===== config.mk =====
export PLATFORM = asap7
export DESIGN_NAME = kws_cmvn
export DESIGN_NICKNAME = d
export VERILOG_FILES = /design/src/rtl/kws_pkg.sv /design/src/rtl/kws_cmvn_dp.sv /design/src/rtl/kws_cmvn.sv
export SDC_FILE = /design/constraint.sdc
export NUM_CORES = 2
export LEC_CHECK = 0
export BUFFER_PORTS_ARGS = -buffer_cell BUFx2_ASAP7_75t_R
export CAP_MARGIN = 5
export CORE_MARGIN = 1
export CORE_UTILIZATION = 55
export CORNER = TC
export DETAILED_ROUTE_END_ITERATION = 8
export GPL_TIMING_DRIVEN = 1
export PLACE_DENSITY = 0.76
export SLEW_MARGIN = 20
export SYNTH_ARGS = -nofsm -noshare
export SYNTH_HDL_FRONTEND = slang
export SYNTH_HIERARCHICAL = 1
export SYNTH_MINIMUM_KEEP_SIZE = 0
export SYNTH_SLANG_ARGS = --single-unit
export TNS_END_PERCENT = 5

===== constraint.sdc =====
# times in ps, capacitances in fF
create_clock -name clk -period 1130 [get_ports clk]
set_input_delay 169.5 -clock clk [delete_from_list [all_inputs] [get_ports clk]]
set_output_delay 169.5 -clock clk [all_outputs]
set_load 10 [all_outputs]

===== src/rtl/kws_pkg.sv =====
// Shared widths, saturation bounds and FSM encoding for the KWS CMVN stage.
package kws_pkg;

    localparam int unsigned KWS_DATA_W    = 16;
    localparam int unsigned KWS_FRAC_BITS = 8;
    localparam int unsigned KWS_NUM_FEAT  = 40;
    localparam int unsigned KWS_FRAME_W   = 8;

    localparam logic signed [KWS_DATA_W-1:0] KWS_SAT_MAX = {1'b0, {(KWS_DATA_W-1){1'b1}}};
    localparam logic signed [KWS_DATA_W-1:0] KWS_SAT_MIN = {1'b1, {(KWS_DATA_W-1){1'b0}}};

    typedef enum logic [1:0] {
        IDLE  = 2'd0,
        RUN   = 2'd1,
        DRAIN = 2'd2,
        DONE  = 2'd3
    } cmvn_state_t;

endpackage


===== src/rtl/kws_cmvn_dp.sv =====
// Two-stage (x - mean) * istd datapath with round-half-up and saturation.
// The whole pipeline advances together on adv_i; outputs hold while stalled.
module kws_cmvn_dp
    import kws_pkg::*;
#(
    parameter int unsigned DATA_W    = KWS_DATA_W,
    parameter int unsigned FRAC_BITS = KWS_FRAC_BITS
) (
    input  logic              clk,
    input  logic              rst_n,
    input  logic              adv_i,
    input  logic              valid_i,
    input  logic              last_i,
    input  logic [DATA_W-1:0] x_i,
    input  logic [DATA_W-1:0] mean_i,
    input  logic [DATA_W-1:0] istd_i,
    output logic              out_valid_o,
    output logic              out_last_o,
    output logic [DATA_W-1:0] out_data_o,
    output logic              pipe_busy_o
);

    localparam int unsigned DIFF_W = DATA_W + 1;
    localparam int unsigned PROD_W = 2 * DATA_W + 1;

    localparam logic signed [PROD_W-1:0] SAT_MAX =
        {{(PROD_W-DATA_W+1){1'b0}}, {(DATA_W-1){1'b1}}};
    localparam logic signed [PROD_W-1:0] SAT_MIN =
        {{(PROD_W-DATA_W+1){1'b1}}, {(DATA_W-1){1'b0}}};
    localparam logic signed [PROD_W-1:0] RND_HALF = PROD_W'(1) << (FRAC_BITS - 1);

    logic                     v1_q;
    logic                     last1_q;
    logic signed [DIFF_W-1:0] diff_q;
    logic signed [DIFF_W-1:0] diff_d;
    logic signed [DATA_W-1:0] istd1_q;

    logic                     out_valid_q;
    logic                     out_last_q;
    logic [DATA_W-1:0]        out_data_q;

    logic signed [PROD_W-1:0] prod_c;
    logic signed [PROD_W-1:0] rnd_c;
    logic signed [PROD_W-1:0] shr_c;
    logic [DATA_W-1:0]        sat_c;

    // Stage 1 arithmetic: widen by one bit so the subtraction cannot overflow.
    always_comb begin
        diff_d = $signed({x_i[DATA_W-1], x_i}) - $signed({mean_i[DATA_W-1], mean_i});
    end

    // Stage 2 arithmetic: full-width product, round half up, arithmetic shift, clamp.
    always_comb begin
        prod_c = $signed({{DATA_W{diff_q[DIFF_W-1]}}, diff_q})
               * $signed({{(DATA_W+1){istd1_q[DATA_W-1]}}, istd1_q});
        rnd_c  = prod_c + RND_HALF;
        shr_c  = rnd_c >>> FRAC_BITS;
        sat_c  = shr_c[DATA_W-1:0];
        if (shr_c > SAT_MAX) begin
            sat_c = SAT_MAX[DATA_W-1:0];
        end else if (shr_c < SAT_MIN) begin
            sat_c = SAT_MIN[DATA_W-1:0];
        end
    end

    // Pipeline registers; nothing moves unless the downstream can take a result.
    always_ff @(posedge clk or negedge rst_n) begin
        if (!rst_n) begin
            v1_q        <= 1'b0;
            last1_q     <= 1'b0;
            diff_q      <= '0;
            istd1_q     <= '0;
            out_valid_q <= 1'b0;
            out_last_q  <= 1'b0;
            out_data_q  <= '0;
        end else if (adv_i) begin
            v1_q        <= valid_i;
            last1_q     <= valid_i & last_i;
            if (valid_i) begin
                diff_q  <= diff_d;
                istd1_q <= istd_i;
            end
            out_valid_q <= v1_q;
            out_last_q  <= v1_q & last1_q;
            if (v1_q) begin
                out_data_q <= sat_c;
            end
        end
    end

    assign out_valid_o = out_valid_q;
    assign out_last_o  = out_last_q;
    assign out_data_o  = out_data_q;
    assign pipe_busy_o = v1_q | out_valid_q;

endmodule


===== src/rtl/kws_cmvn.sv =====
// Streaming cepstral mean/variance normalisation: control FSM, feature/frame
// counters and per-feature coefficient file around the arithmetic pipeline.
module kws_cmvn
    import kws_pkg::*;
#(
    parameter int unsigned DATA_W    = KWS_DATA_W,
    parameter int unsigned FRAC_BITS = KWS_FRAC_BITS,
    parameter int unsigned NUM_FEAT  = KWS_NUM_FEAT,
    parameter int unsigned FRAME_W   = KWS_FRAME_W
) (
    input  logic                        clk,
    input  logic                        rst_n,
    input  logic                        cmvn_en,
    input  logic [FRAME_W-1:0]          num_frames,
    input  logic                        coef_we,
    input  logic [$clog2(NUM_FEAT)-1:0] coef_addr,
    input  logic [DATA_W-1:0]           coef_mean,
    input  logic [DATA_W-1:0]           coef_istd,
    input  logic                        in_valid,
    output logic                        in_ready,
    input  logic [DATA_W-1:0]           in_data,
    output logic                        out_valid,
    input  logic                        out_ready,
    output logic [DATA_W-1:0]           out_data,
    output logic                        out_last,
    output logic                        busy,
    output logic                        done
);

    localparam int unsigned ADDR_W = $clog2(NUM_FEAT);
    localparam logic [DATA_W-1:0] ISTD_ONE = DATA_W'(1) << FRAC_BITS;

    cmvn_state_t        state_q;
    cmvn_state_t        state_d;
    logic               busy_q;
    logic               busy_d;
    logic               done_q;
    logic               done_d;

    logic [ADDR_W-1:0]  feat_idx_q;
    logic [ADDR_W-1:0]  feat_idx_d;
    logic [FRAME_W-1:0] frame_cnt_q;
    logic [FRAME_W-1:0] frame_cnt_d;
    logic [FRAME_W-1:0] num_frames_q;
    logic [FRAME_W-1:0] num_frames_d;

    logic [DATA_W-1:0]  mean_q [NUM_FEAT];
    logic [DATA_W-1:0]  istd_q [NUM_FEAT];

    logic               adv_c;
    logic               start_c;
    logic               in_fire_c;
    logic               last_feat_c;
    logic               last_in_c;
    logic               coef_wr_c;
    logic               pipe_busy_c;

    // Handshake and counter decode shared by the FSM and the datapath.
    always_comb begin
        adv_c       = !(out_valid && !out_ready);
        in_ready    = (state_q == RUN) && adv_c;
        in_fire_c   = in_valid && in_ready;
        start_c     = (state_q == IDLE) && cmvn_en;
        last_feat_c = (feat_idx_q == ADDR_W'(NUM_FEAT - 1));
        last_in_c   = last_feat_c && (frame_cnt_q == (num_frames_q - FRAME_W'(1)));
        coef_wr_c   = coef_we && !busy_q
                   && ({1'b0, coef_addr} < (ADDR_W+1)'(NUM_FEAT));
    end

    // State register, with busy/done registered off the next state.
    always_ff @(posedge clk or negedge rst_n) begin
        if (!rst_n) begin
            state_q <= IDLE;
            busy_q  <= 1'b0;
            done_q  <= 1'b0;
        end else begin
            state_q <= state_d;
            busy_q  <= busy_d;
            done_q  <= done_d;
        end
    end

    // Next-state logic.
    always_comb begin
        state_d = state_q;
        case (state_q)
            IDLE: begin
                if (cmvn_en) begin
                    state_d = (num_frames != '0) ? RUN : DONE;
                end
            end
            RUN: begin
                if (in_fire_c && last_in_c) begin
                    state_d = DRAIN;
                end
            end
            DRAIN: begin
                if (!pipe_busy_c) begin
                    state_d = DONE;
                end
            end
            DONE:    state_d = IDLE;
            default: state_d = IDLE;
        endcase
    end

    // Output decode of the upcoming state so busy/done line up with it.
    always_comb begin
        busy_d = 1'b0;
        done_d = 1'b0;
        case (state_d)
            RUN, DRAIN: busy_d = 1'b1;
            DONE:       done_d = 1'b1;
            default:    ;
        endcase
    end

    // Feature index wraps per frame; frame count and target latch on start.
    always_comb begin
        feat_idx_d   = feat_idx_q;
        frame_cnt_d  = frame_cnt_q;
        num_frames_d = num_frames_q;
        if (start_c) begin
            num_frames_d = num_frames;
            feat_idx_d   = '0;
            frame_cnt_d  = '0;
        end else if (in_fire_c) begin
            if (last_feat_c) begin
                feat_idx_d  = '0;
                frame_cnt_d = frame_cnt_q + FRAME_W'(1);
            end else begin
                feat_idx_d  = feat_idx_q + ADDR_W'(1);
            end
        end
    end

    // Counter registers.
    always_ff @(posedge clk or negedge rst_n) begin
        if (!rst_n) begin
            feat_idx_q   <= '0;
            frame_cnt_q  <= '0;
            num_frames_q <= '0;
        end else begin
            feat_idx_q   <= feat_idx_d;
            frame_cnt_q  <= frame_cnt_d;
            num_frames_q <= num_frames_d;
        end
    end

    // Coefficient file: identity transform after reset, writable only when idle.
    always_ff @(posedge clk or negedge rst_n) begin
        if (!rst_n) begin
            for (int unsigned i = 0; i < NUM_FEAT; i++) begin
                mean_q[i] <= '0;
                istd_q[i] <= ISTD_ONE;
            end
        end else if (coef_wr_c) begin
            mean_q[coef_addr] <= coef_mean;
            istd_q[coef_addr] <= coef_istd;
        end
    end

    kws_cmvn_dp #(
        .DATA_W    (DATA_W),
        .FRAC_BITS (FRAC_BITS)
    ) u_dp (
        .clk         (clk),
        .rst_n       (rst_n),
        .adv_i       (adv_c),
        .valid_i     (in_fire_c),
        .last_i      (last_feat_c),
        .x_i         (in_data),
        .mean_i      (mean_q[feat_idx_q]),
        .istd_i      (istd_q[feat_idx_q]),
        .out_valid_o (out_valid),
        .out_last_o  (out_last),
        .out_data_o  (out_data),
        .pipe_busy_o (pipe_busy_c)
    );

    assign busy = busy_q;
    assign done = done_q;

endmodule

===== asap7_excerpts/config.mk =====
# From asap7/config.mk (excerpt)
# A value set with ?= is a default, which the design's own settings replace.
export DONT_USE_CELLS          = *x1p*_ASAP7* *xp*_ASAP7*
export DONT_USE_CELLS          += SDF* ICG*
export MIN_ROUTING_LAYER       ?= M2
export MIN_CLK_ROUTING_LAYER   ?= M4
export MAX_ROUTING_LAYER       ?= M7

===== asap7_excerpts/tech.lef =====
# From asap7/lef/asap7_tech_1x_201209.lef (excerpt)
LAYER M2
  TYPE ROUTING ;
  DIRECTION HORIZONTAL ;
  WIDTH 0.018 ;
  PITCH 0.045 0.036 ;
END M2
LAYER M3
  TYPE ROUTING ;
  DIRECTION VERTICAL ;
  PITCH 0.036 ;
  WIDTH 0.018 ;
END M3
LAYER M4
  TYPE ROUTING ;
  DIRECTION HORIZONTAL ;
  PITCH 0.048 ;
  WIDTH 0.024 ;
END M4
LAYER M5
  TYPE ROUTING ;
  DIRECTION VERTICAL ;
  PITCH 0.048 ;
  WIDTH 0.024 ;
END M5
LAYER M6
  TYPE ROUTING ;
  DIRECTION HORIZONTAL ;
  PITCH 0.064 ;
  WIDTH 0.032 ;
END M6
LAYER M7
  TYPE ROUTING ;
  DIRECTION VERTICAL ;
  PITCH 0.064 ;
  WIDTH 0.032 ;
  TYPE ROUTING ;
  DIRECTION VERTICAL ;
END M7
# From asap7/lef/asap7sc7p5t_28_R_1x_220121a.lef (excerpt)
SITE asap7sc7p5t
  CLASS CORE ;
  SIZE 0.054 BY 0.270 ;
END asap7sc7p5t

===== asap7_excerpts/setRC.tcl =====
# From asap7/setRC.tcl (excerpt)
# kohm/um and fF/um, for estimates until the routed wires are extracted.
set_layer_rc -layer M2 -resistance 4.62311E-02 -capacitance 1.84542E-01
set_layer_rc -layer M3 -resistance 3.63251E-02 -capacitance 1.53955E-01
set_layer_rc -layer M4 -resistance 2.03083E-02 -capacitance 1.89434E-01
set_layer_rc -layer M5 -resistance 1.93005E-02 -capacitance 1.71593E-01
set_layer_rc -layer M6 -resistance 1.18619E-02 -capacitance 1.76146E-01
set_layer_rc -layer M7 -resistance 1.25311E-02 -capacitance 1.47030E-01
set_wire_rc -signal -resistance 3.23151E-02 -capacitance 1.73323E-01
set_wire_rc -clock -resistance 5.13971E-02 -capacitance 1.44549E-01

===== asap7_excerpts/cells.lib =====
/* An excerpt, not the whole library; the values are those that the flow read. It holds, for a
   selection of cell families, the type with the most instances after synthesis. It also covers part
   of the worst setup path after synthesis. Delay tables are given for some arcs of that path. All
   files have the units and conditions of the first. Everything else is left out. */
/* asap7/lib/NLDM/asap7sc7p5t_AO_RVT_TT_nldm_211120.lib.gz */
library (asap7sc7p5t_AO_RVT_TT_nldm_211120) {
  delay_model : table_lookup;
  capacitive_load_unit (1,ff);
  leakage_power_unit : "1pW";
  time_unit : "1ps";
  voltage_unit : "1V";
  nom_temperature : 25;
  nom_voltage : 0.7;
  operating_conditions (PVT_0P7V_25C) {
    process : 1;
    temperature : 25;
    voltage : 0.7;
  }
  cell (AO21x1_ASAP7_75t_R) {
    area : 0.08748;
    leakage_power () {
      value : 121.333;
    }
    pin (Y) {
      direction : output;
      function : "(A1 * A2) + (B)";
    }
    pin (A1) {
      direction : input;
      capacitance : 0.556025;
      rise_capacitance : 0.556025;
      fall_capacitance : 0.547479;
    }
    pin (A2) {
      direction : input;
      capacitance : 0.57002;
      rise_capacitance : 0.57002;
      fall_capacitance : 0.56961;
    }
    pin (B) {
      direction : input;
      capacitance : 0.570737;
      rise_capacitance : 0.56451;
      fall_capacitance : 0.570737;
    }
  }
}
/* asap7/lib/NLDM/asap7sc7p5t_INVBUF_RVT_TT_nldm_220122.lib.gz */
library (asap7sc7p5t_INVBUF_RVT_TT_nldm_211120) {
  lu_table_template (delay_template_7x7_x1) {
    variable_1 : input_net_transition;
    variable_2 : total_output_net_capacitance;
  }
  cell (BUFx12f_ASAP7_75t_R) {
    area : 0.26244;
    pin (Y) {
      direction : output;
      function : "A";
      timing () {
        related_pin : "A";
        timing_sense : positive_unate;
        timing_type : combinational;
        cell_rise (delay_template_7x7_x1) {
          index_1 ("5, 10, 20, 40, 80, 160, 320");
          index_2 ("5.76, 11.52, 23.04, 46.08, 92.16, 184.32, 368.64");
          values ( \
            "15.1862, 17.7752, 22.2719, 30.6077, 46.8387, 79.0733, 143.455", \
            "16.961, 19.547, 24.0485, 32.4115, 48.6556, 80.9249, 145.258", \
            "20.194, 22.7676, 27.2723, 35.6106, 51.8465, 84.1, 148.491", \
            "25.062, 27.7024, 32.2982, 40.6709, 56.8764, 89.1262, 153.534", \
            "31.7529, 34.5034, 39.1339, 47.5545, 63.868, 96.2138, 160.479", \
            "40.5799, 43.5814, 48.4611, 56.9025, 73.1442, 105.411, 169.9", \
            "51.7309, 55.1891, 60.4784, 69.1332, 85.4139, 117.54, 181.874" \
          );
        }
      }
    }
    pin (A) {
      direction : input;
      capacitance : 2.34288;
      rise_capacitance : 2.34288;
      fall_capacitance : 2.34141;
    }
  }
}
/* asap7/lib/NLDM/asap7sc7p5t_SEQ_RVT_TT_nldm_220123.lib */
library (asap7sc7p5t_SEQ_RVT_TT_nldm_220123) {
  cell (DFFASRHQNx1_ASAP7_75t_R) {
    area : 0.37908;
    leakage_power () {
      value : 288.555;
    }
    pin (QN) {
      direction : output;
      function : "IQN";
    }
    pin (CLK) {
      direction : input;
      capacitance : 0.462899;
      rise_capacitance : 0.462899;
      fall_capacitance : 0.461096;
    }
    pin (D) {
      direction : input;
      capacitance : 0.561679;
      rise_capacitance : 0.561679;
      fall_capacitance : 0.558755;
    }
    pin (RESETN) {
      direction : input;
      capacitance : 0.73979;
      rise_capacitance : 0.73979;
      fall_capacitance : 0.737324;
    }
    pin (SETN) {
      direction : input;
      capacitance : 1.07945;
      rise_capacitance : 1.07724;
      fall_capacitance : 1.07945;
    }
    ff (IQN,IQNN) {
      clear : "!SETN";
      clocked_on : "CLK";
      next_state : "!D";
      preset : "!RESETN";
    }
  }
}
/* asap7/lib/NLDM/asap7sc7p5t_SIMPLE_RVT_TT_nldm_211120.lib.gz */
library (asap7sc7p5t_SIMPLE_RVT_TT_nldm_211120) {
  lu_table_template (delay_template_7x7_x1) {
    variable_1 : input_net_transition;
    variable_2 : total_output_net_capacitance;
  }
  cell (AND5x1_ASAP7_75t_R) {
    area : 0.11664;
    pin (Y) {
      direction : output;
      function : "(A * B * C * D * E)";
      timing () {
        related_pin : "E";
        timing_sense : positive_unate;
        timing_type : combinational;
        cell_rise (delay_template_7x7_x1) {
          index_1 ("5, 10, 20, 40, 80, 160, 320");
          index_2 ("5.76, 11.52, 23.04, 46.08, 92.16, 184.32, 368.64");
          values ( \
            "60.6385, 84.1885, 129.857, 220.712, 402.285, 765.358, 1491.16", \
            "61.6169, 85.1596, 130.832, 221.673, 403.258, 766.331, 1492.13", \
            "63.2084, 86.7433, 132.407, 223.264, 404.848, 767.922, 1493.72", \
            "65.7611, 89.3145, 134.986, 225.854, 407.423, 770.498, 1496.3", \
            "69.8445, 93.4479, 139.169, 230.035, 411.609, 774.541, 1500.48", \
            "75.2529, 99.0913, 145.077, 236.026, 417.502, 780.467, 1506.36", \
            "82.703, 106.835, 152.879, 243.945, 425.784, 788.803, 1514.52" \
          );
        }
      }
    }
    pin (A) {
      direction : input;
      capacitance : 0.515454;
      rise_capacitance : 0.513543;
      fall_capacitance : 0.515454;
    }
    pin (B) {
      direction : input;
      capacitance : 0.467662;
      rise_capacitance : 0.467662;
      fall_capacitance : 0.45698;
    }
    pin (C) {
      direction : input;
      capacitance : 0.466734;
      rise_capacitance : 0.466734;
      fall_capacitance : 0.454886;
    }
    pin (D) {
      direction : input;
      capacitance : 0.468173;
      rise_capacitance : 0.468173;
      fall_capacitance : 0.455267;
    }
    pin (E) {
      direction : input;
      capacitance : 0.505024;
      rise_capacitance : 0.505024;
      fall_capacitance : 0.491115;
    }
  }
  cell (NOR2x1_ASAP7_75t_R) {
    area : 0.08748;
    leakage_power () {
      value : 82.0628;
    }
    pin (Y) {
      direction : output;
      function : "(!A * !B)";
    }
    pin (A) {
      direction : input;
      capacitance : 1.00136;
      rise_capacitance : 0.963743;
      fall_capacitance : 1.00136;
    }
    pin (B) {
      direction : input;
      capacitance : 1.01718;
      rise_capacitance : 1.01718;
      fall_capacitance : 1.01471;
    }
  }
  cell (OR2x2_ASAP7_75t_R) {
    area : 0.08748;
    pin (Y) {
      direction : output;
      function : "(A) + (B)";
      timing () {
        related_pin : "B";
        timing_sense : positive_unate;
        timing_type : combinational;
        cell_fall (delay_template_7x7_x1) {
          index_1 ("5, 10, 20, 40, 80, 160, 320");
          index_2 ("1.44, 2.88, 5.76, 11.52, 23.04, 46.08, 92.16");
          values ( \
            "22.7402, 26.1801, 31.8515, 41.8772, 60.9155, 98.477, 173.418", \
            "24.0987, 27.5225, 33.2169, 43.2571, 62.3079, 99.8879, 174.817", \
            "27.3217, 30.7461, 36.4453, 46.491, 65.5452, 103.114, 178.033", \
            "33.2661, 36.7419, 42.4701, 52.54, 71.5134, 109.112, 184.046", \
            "41.655, 45.286, 51.1951, 61.4608, 80.6826, 118.15, 193.069", \
            "53.1033, 57.0376, 63.2255, 73.6393, 92.5639, 130.781, 205.428", \
            "68.0405, 72.4828, 79.3239, 90.0236, 109.318, 146.76, 221.716" \
          );
        }
      }
    }
    pin (A) {
      direction : input;
      capacitance : 0.506717;
      rise_capacitance : 0.495458;
      fall_capacitance : 0.506717;
    }
    pin (B) {
      direction : input;
      capacitance : 0.520764;
      rise_capacitance : 0.520764;
      fall_capacitance : 0.519559;
    }
  }
}

Yosys cells after proc, flatten, opt, wreduce, memory -nomap -nowiden

Index checks and enable logic that the tools add are counted.

Register bits after elaboration: 1359
Bits of input ports: 68
Output and inout port bits: 21
Logic and storage cells: 164

Add/subtract/negate cells: 5
Multiply operators: 1
$lt $le $gt $ge: 6
Equality and inequality tests: 8
Muxes and demuxes: 25
Bitwise operators: 6
Reduce and logical (&&, ||, !) cells: 20

Operators by type and width:

| kind                                                             | count |
|---|---|
| bitwise mux 640 bit                                              | 2 |
| binary-select mux 16 bit (select 6 bit)                          | 2 |
| two-way mux 16 bit                                               | 7 |
| demux 16 bit (select 6 bit)                                      | 1 |
| adder 33 x 9 -> 33 bit (second input constant)                   | 1 |
| multiplier 17 x 16 -> 33 bit                                     | 1 |
| greater-than comparator 25 x 16 -> 1 bit (second input constant) | 1 |
| < comparator 25 x 16 -> 1 bit (second input constant)            | 1 |
| two-way mux 8 bit                                                | 3 |
| two-way mux 6 bit                                                | 3 |
| subtractor 16 x 16 -> 17 bit                                     | 1 |
| greater-or-equal comparator 7 bit (second input constant)        | 2 |
| inverter 6 -> 7 bit                                              | 2 |
| logical AND 1 bit                                                | 9 |
| adder 8 x 1 -> 8 bit (second input constant)                     | 1 |
| equality test 2 bit (second input constant)                      | 4 |
| equality test 8 bit                                              | 1 |
| two-way mux 2 bit                                                | 4 |
| one-hot mux 2 bit (4 select lines)                               | 1 |
| nonzero test 8 bit                                               | 1 |
| subtractor 8 x 1 -> 8 bit (second input constant)                | 1 |
| < comparator 7 x 1 -> 1 bit (second input constant)              | 1 |
| adder 6 x 1 -> 6 bit (second input constant)                     | 1 |
| equality test 6 bit (second input constant)                      | 1 |
| other kinds (11)                                                 | 19 |

Depth between registers and ports, before layout

Word-level depth: 11
Depth in mapped cells: 36
Depth with buffers taken out: 32

Cells and area by module

Netlist, hierarchy kept.

By module, submodules not included:

| module      | times used | cells each | area an instance (µm²) | seq. area each (µm²) |
|---|---|---|---|---|
| kws_cmvn    | 1          | 6745       | 978.493                | 495.078 |
| kws_cmvn_dp | 1          | 1702       | 193.608                | 20.091 |

Worst setup path after synthesis

Ideal clock, no wire load.

Path type: register to register
Start: reg u_dp.istd1_q[2]
End: reg u_dp.out_data_q[0], in the netlist u_dp/out_data_o[0]
Library setup time: 8.0 ps
Arrival: 1091.5 ps
Data required time: 1122.0 ps
Slack: 30.5 ps
Cell stages (with the launch flop): 32
Path buffers: 4
Period minus slack after synthesis: 1099.5 ps
Path through: DFFASRHQNx1 BUFx2 XNOR2x2 XNOR2x2 OR2x2 BUFx2 OA21x2 OA22x2 OR2x2 INVx1 FAx1 INVx1 FAx1 INVx1 FAx1 INVx1 FAx1 XOR2x2 NAND2x1 OA21x2 MAJx2 MAJx2 OA21x2 OA211x2 OR3x1 AO211x2 NOR2x1 AND5x1 AO21x1 BUFx6f BUFx12f AOI22x1

Longest elaborated chain between the ends: 5
Elaborated cells on any way between the ends: 6
Classes of those cells: add/sub: 1; mul: 1; order compare: 2; mux: 2

RTL lines:

| element                          | line              | RTL |
|---|---|---|
| start, declared                  | kws_cmvn_dp.sv:36 | `logic signed [DATA_W-1:0] istd1_q;` |
| start signal, assigned           | kws_cmvn_dp.sv:81 | `istd1_q <= istd_i;` |
| multiplier 17 x 16 -> 33 bit (*) | kws_cmvn_dp.sv:55 | `* $signed({{(DATA_W+1){istd1_q[DATA_W-1]}}, istd1_q});` |
| adder 33 x 9 -> 33 bit (*)       | kws_cmvn_dp.sv:56 | `rnd_c = prod_c + RND_HALF;` |
| < comparator 25 x 16 -> 1 bit    | kws_cmvn_dp.sv:61 | `end else if (shr_c < SAT_MIN) begin` |
| two-way mux 16 bit               | kws_cmvn_dp.sv:61 |  |
| two-way mux 16 bit (*)           | kws_cmvn_dp.sv:59 | `if (shr_c > SAT_MAX) begin` |
| end signal, assigned             | kws_cmvn_dp.sv:86 | `out_data_q <= sat_c;` |
| end, declared                    | kws_cmvn_dp.sv:40 | `logic [DATA_W-1:0] out_data_q;` |

Every way passes the cells marked *; elsewhere a longest branch is shown, timed or not.
A chain may end at the register's enable or synchronous reset.

Worst setup path after layout

Start: reg u_dp.diff_q[10]
End: reg u_dp.out_data_q[0], in the netlist u_dp/out_data_o[0]

Longest elaborated chain between the ends: 5
Elaborated cells on any way between the ends: 6
Classes of those cells: add/sub: 1; mul: 1; order compare: 2; mux: 2

RTL lines:

| element                          | line              | RTL |
|---|---|---|
| start, declared                  | kws_cmvn_dp.sv:34 | `logic signed [DIFF_W-1:0] diff_q;` |
| start signal, assigned           | kws_cmvn_dp.sv:80 | `diff_q <= diff_d;` |
| multiplier 17 x 16 -> 33 bit (*) | kws_cmvn_dp.sv:55 |  |
| adder 33 x 9 -> 33 bit (*)       | kws_cmvn_dp.sv:56 |  |
| < comparator 25 x 16 -> 1 bit    | kws_cmvn_dp.sv:61 |  |
| two-way mux 16 bit               | kws_cmvn_dp.sv:61 |  |
| two-way mux 16 bit (*)           | kws_cmvn_dp.sv:59 |  |

Marked as above.

Use of the excerpt's cells after synthesis

Cells by type:

| cell type        | count | area (µm²) |
|---|---|---|
| AO21x1           | 1751  | 153.177 |
| NOR2x1           | 1565  | 136.906 |
| DFFASRHQNx1      | 1359  | 515.170 |
| OR2x2            | 93    | 8.136 |
| AND5x1           | 8     | 0.933 |
| BUFx12f          | 4     | 1.050 |
| other types (41) | 3667  | 356.729 |
| all cells        | 8447  | 1172.101 |

Slew, load and delay along the worst setup path after synthesis

Ideal clock, no wire load.

Path type: register to register
Launch clock arrival: 0.0 ps

Arc by arc:

| cell type      | pins      | edge in and out | slew at the input (ps) | fanout | load capacitance (fF) | cell delay (ps) | output arrival (ps) |
|---|---|---|---|---|---|---|---|
| DFFASRHQNx1    | CLK to QN | rise to fall    | 0.0                    | 3      | 2.54                  | 63.3            | 63.3 |
| BUFx2          | A to Y    | fall to fall    | 35.7                   | 10     | 9.06                  | 42.8            | 106.2 |
| XNOR2x2        | B to Y    | fall to rise    | 34.8                   | 2      | 1.96                  | 37.6            | 143.7 |
| XNOR2x2        | B to Y    | rise to fall    | 15.4                   | 2      | 1.53                  | 37.3            | 181.0 |
| OR2x2          | B to Y    | fall to fall    | 12.3                   | 1      | 0.53                  | 22.7            | 203.7 |
| BUFx2          | A to Y    | fall to fall    | 8.3                    | 8      | 6.90                  | 29.8            | 233.5 |
| OA21x2         | B to Y    | fall to fall    | 27.4                   | 1      | 0.50                  | 22.6            | 256.1 |
| OA22x2         | B1 to Y   | fall to fall    | 8.6                    | 1      | 0.52                  | 24.7            | 280.8 |
| OR2x2          | B to Y    | fall to fall    | 9.2                    | 2      | 2.62                  | 26.7            | 307.4 |
| INVx1          | A to Y    | fall to rise    | 15.3                   | 6      | 11.98                 | 55.2            | 362.6 |
| FAx1           | B to CON  | rise to fall    | 106.4                  | 2      | 1.92                  | 48.9            | 411.5 |
| FAx1           | CON to SN | fall to rise    | 55.8                   | 1      | 0.62                  | 23.6            | 435.0 |
| [9 not listed] | -         | -               | -                      | -      | -                     | -               | - |
| MAJx2          | C to Y    | fall to fall    | 16.7                   | 1      | 0.96                  | 29.5            | 818.7 |
| MAJx2          | C to Y    | fall to fall    | 12.5                   | 1      | 0.58                  | 27.3            | 846.0 |
| OA21x2         | A2 to Y   | fall to fall    | 10.9                   | 4      | 2.41                  | 27.7            | 873.7 |
| OA211x2        | C to Y    | fall to fall    | 14.6                   | 1      | 0.55                  | 37.7            | 911.5 |
| OR3x1          | B to Y    | fall to fall    | 12.5                   | 1      | 0.82                  | 29.7            | 941.2 |
| AO211x2        | B to Y    | fall to fall    | 12.6                   | 2      | 1.91                  | 26.7            | 967.9 |
| NOR2x1         | B to Y    | fall to rise    | 12.3                   | 1      | 0.51                  | 9.4             | 977.3 |
| AND5x1         | E to Y    | rise to rise    | 10.7                   | 1      | 0.56                  | 40.5            | 1017.7 |
| AO21x1         | A1 to Y   | rise to rise    | 15.3                   | 1      | 1.20                  | 21.3            | 1039.0 |
| BUFx6f         | A to Y    | rise to rise    | 15.1                   | 6      | 7.23                  | 21.6            | 1060.6 |
| BUFx12f        | A to Y    | rise to rise    | 15.0                   | 10     | 9.77                  | 20.4            | 1080.9 |
| AOI22x1        | B1 to Y   | rise to fall    | 12.7                   | 1      | 0.56                  | 10.5            | 1091.5 |

Arrival: 1091.5 ps
Data required time: 1122.0 ps
Slack: 30.5 ps

==> summary.md <==
| Metric | Value |
|---|---|
| Status | completed |
| Register bit total from synthesis | 1359 |
| DRC viols | 0 |
| Slew @ Worst Pin | 272 ps |
| WHS | 56.8 ps |
| Max_slew headroom | 15.0% |
| Worst hold path class | reg -> reg |
| Crit-path max FO | 15 |
| RSZ-0062 raised after global routing | false |
| Hold-fix buffers at CTS | 0 |
| Worst Path Arrival | 1171 ps |
| Synth warn | 33 |
| Final Hold Viols | 0 |
| Achievable frequency | 0.920 GHz |
| Worst setup SP type | flop |
| Total track usage | 14.4% |
| Antenna cells | 0 |
| DRT antenna net count | 0 |
| Most used flip-flop cell after synthesis | DFFASRHQNx1 |
| Synth area leaders | DFFASRHQNx1 (44%), AO21x1 (13%), NOR2x1 (12%) |
| Asr flop ratio synth | 100% |
| Seq/Total Area, Yosys | 44.0% |
| Final #Nets | 9733 |
| Die H | 48.2 um |
| Commonest cells after routing, fill and taps aside | AO21x1 (1751), NOR2x1 (1565), DFFASRHQNx1 (1359), TIEHIx1 (1359), INVx1 (695) |
| Top Family by Delay on Critical Path | adder cells |
| Clock Path Buffers | 3 |
| Setup Skew | 16.6 ps |
| Syn Area/Cell | 0.139 um2 |
| M2 wire length | 8.94 mm |
| Pin count of the biggest net entering global routing | 147 |
| GRT overflow | 0 |
| Fin. max-slew vios | 0 |
| Setup TNS | 0 ps |
| Final Critical Period | 1087 ps |
| Tcrit/Tclk final | 96.2% |
| Share of layout cells above drive strength 1 | 17.5% |
| Post-synth top area share | 44.0% |
| H-tree depth | 3 |
| Critical path required time | 1214 ps |
| Via count of the first global-routing pass | 71800 |
| Synthesized cell area | 1170 um2 |
| FP Rows | 170 |
| WP buf/inv | 5 |
| Area Growth Syn to Fin | 7.28% |
| M3 WL | 14.1 mm |
| Starting Density | 55.4% |
| Final GP Congestion | 0.599 |
| Clock Root Buffer | BUFx16f |
| Global-route wire length before repair | 42.4 mm |
| Unique masters post-synth | 47 |
| # IOs | 89 |
| Most common cell type on the critical path | FAx1 |
| Drt first-iter violations | 2530 |
| Filler instances | 10500 |
| CTS tree | done |
| CTS Buf Count | 75 |
| Post-DP HPWL | 17.7 mm |
| Avg Vias per Cell | 8.14 |
| Final instance area | 1260 um2 |
| Routed wl M4 | 4.81 mm |
| DIE AREA | 2320 um2 |
| CTS Sinks | 1359 |
| Maxcap violations | 0 |
| Skew-Pair Late Insertion Delay | 105 ps |
| Crit path kind | reg -> reg |
| Post-Route WL | 28.3 mm |
| Drt first pass iters | 4 |
| Final setup viols | 0 |
| CP max stage delay | 113 ps |
| Drt wl/cell | 2.86 um |
| Largest area contributor in the netlist | DFFASRHQNx1 |
| Slowest-stage cell, CP | DFFASRHQNx1 |
| Worst-path clk slew | 17 ps |
| Leading cell type in the layout, fill and taps excluded | AO21x1 |
| Routed vias | 80600 |
| Worst Setup End Kind | flop |
| Number of buffers added on ports | 88 |
| DIE WIDTH | 48.2 um |
| Cells after Synth | 8447 |
| Core area | 2120 um2 |
| Placed cell areas | 1210 um2 |
## cell families (layout without fill, tap and decap cells)
group | after synthesis | after routing | share of synthesized area, %
other | 2 | 1359 | 0.00746
xor gates and xnor gates | 181 | 181 | 2.49
buffers and inverters | 1443 | 1115 | 7.46
AOI/OAI and AO/OA | 2378 | 2378 | 20.1
DFF | 1359 | 1359 | 44.0
adders and majority gates | 316 | 316 | 5.10
and+or+nand+nor | 2768 | 2768 | 20.9
## registers in the layout, indices dropped and copies added, names as in the netlist
| signal | count |
|---|---|
| num_frames_q | 8 |
| u_dp/out_valid_o | 1 |
| u_dp/istd1_q | 16 |
| mean_q | 640 |
| u_dp/v1_q | 1 |
| frame_cnt_q | 8 |
| feat_idx_q | 6 |
| u_dp/out_last_o | 1 |
| istd_q | 640 |
| u_dp/diff_q | 17 |
| busy | 1 |
| state_q | 2 |
| u_dp/last1_q | 1 |
| u_dp/out_data_o | 16 |
| done | 1 |
## routing by layer
metal  part of all wire, %  GRT usage (%)  up-vias
M1                       -              -    27500
M2                      32           35.1    45700
M3                      50           29.8     7083
M4                      17           3.93      316
M5                     1.5           1.82        6
M6                   0.025              0        0
M7                       0              0        -
## stage by stage
step / setup WS, ps / util [%] / std cells
3_5_place_dp: 23.8 / 57.2 / 9743
4_1_cts: 14.0 / 59.2 / 9882
2_1_floorplan: 30.5 / - / 9804
6_report: 43.0 / 59.4 / 9902
5_1_grt: 3.74 / 59.4 / 9902
3_3_place_gp: 25.0 / 57.2 / 9743
## area by class of cell
| class | count | area, um2 | area share [%] |
|---|---|---|---|
| multi-input cells | 5643 | 569 | 45.3 |
| repair buffers | 278 | 28.6 | 2.27 |
| clock inverters | 25 | 3.57 | 0.284 |
| well taps | 426 | 12.4 | 0.988 |
| inverters | 698 | 30.7 | 2.44 |
| tie cells | 1359 | 59.4 | 4.73 |
| flip-flops and latches | 1359 | 515 | 41.0 |
| clock buffers | 114 | 38.2 | 3.04 |
## synthesized netlist by cell type, types with 2 or more instances
master	number
AOI211x1	50
OA211x2	275
AO211x2	5
OR3x1	165
BUFx2	662
INVx1	696
OR5x1	7
AO32x1	21
OAI21x1	32
AOI22x1	69
FAx1	251
OAI22x1	2
AOI221x1	8
XOR2x2	67
AND5x1	8
OA21x2	66
AND3x1	79
AO222x2	47
NAND3x1	4
NOR2x2	14
BUFx3	68
BUFx12f	4
AND4x1	16
TIEHIx1	2
AO21x1	1751
AO31x2	3
NAND2x1	291
NAND2x2	4
AND2x2	485
OR4x1	34
OR2x2	93
XNOR2x2	106
MAJx2	65
XNOR2x1	7
AO221x1	21
INVx2	2
AO33x2	6
BUFx6f	10
AOI21x1	21
NOR2x1	1565
DFFASRHQNx1	1359
## path summary, 6_finish.rpt
check                                     from                  end  slack (ps)  cells past startpoint
setup reg to reg               u_dp/diff_q[10]   u_dp/out_data_o[0]          43                     25
hold reg to reg            u_dp/out_data_o[14]  u_dp/out_data_o[14]          57                      1
hold / removal             u_dp/out_data_o[14]  u_dp/out_data_o[14]          57                      1
setup / recovery               u_dp/diff_q[10]   u_dp/out_data_o[0]          43                     25
min in group asynchronous                rst_n       frame_cnt_q[4]          74                      1
max in group asynchronous                rst_n          mean_q[193]         721                      4
## timing repair
item | in CTS | in global routing
hold endpoints to repair | 0 | 0
endpoints found under the setup margin | 0 | 15
gates resized for setup | 0 | 0
setup buffers | 0 | 14
Power is left out: the tool's default activity adds up to more than one toggle a clock period on the data nets, which glitch-free logic cannot reach.
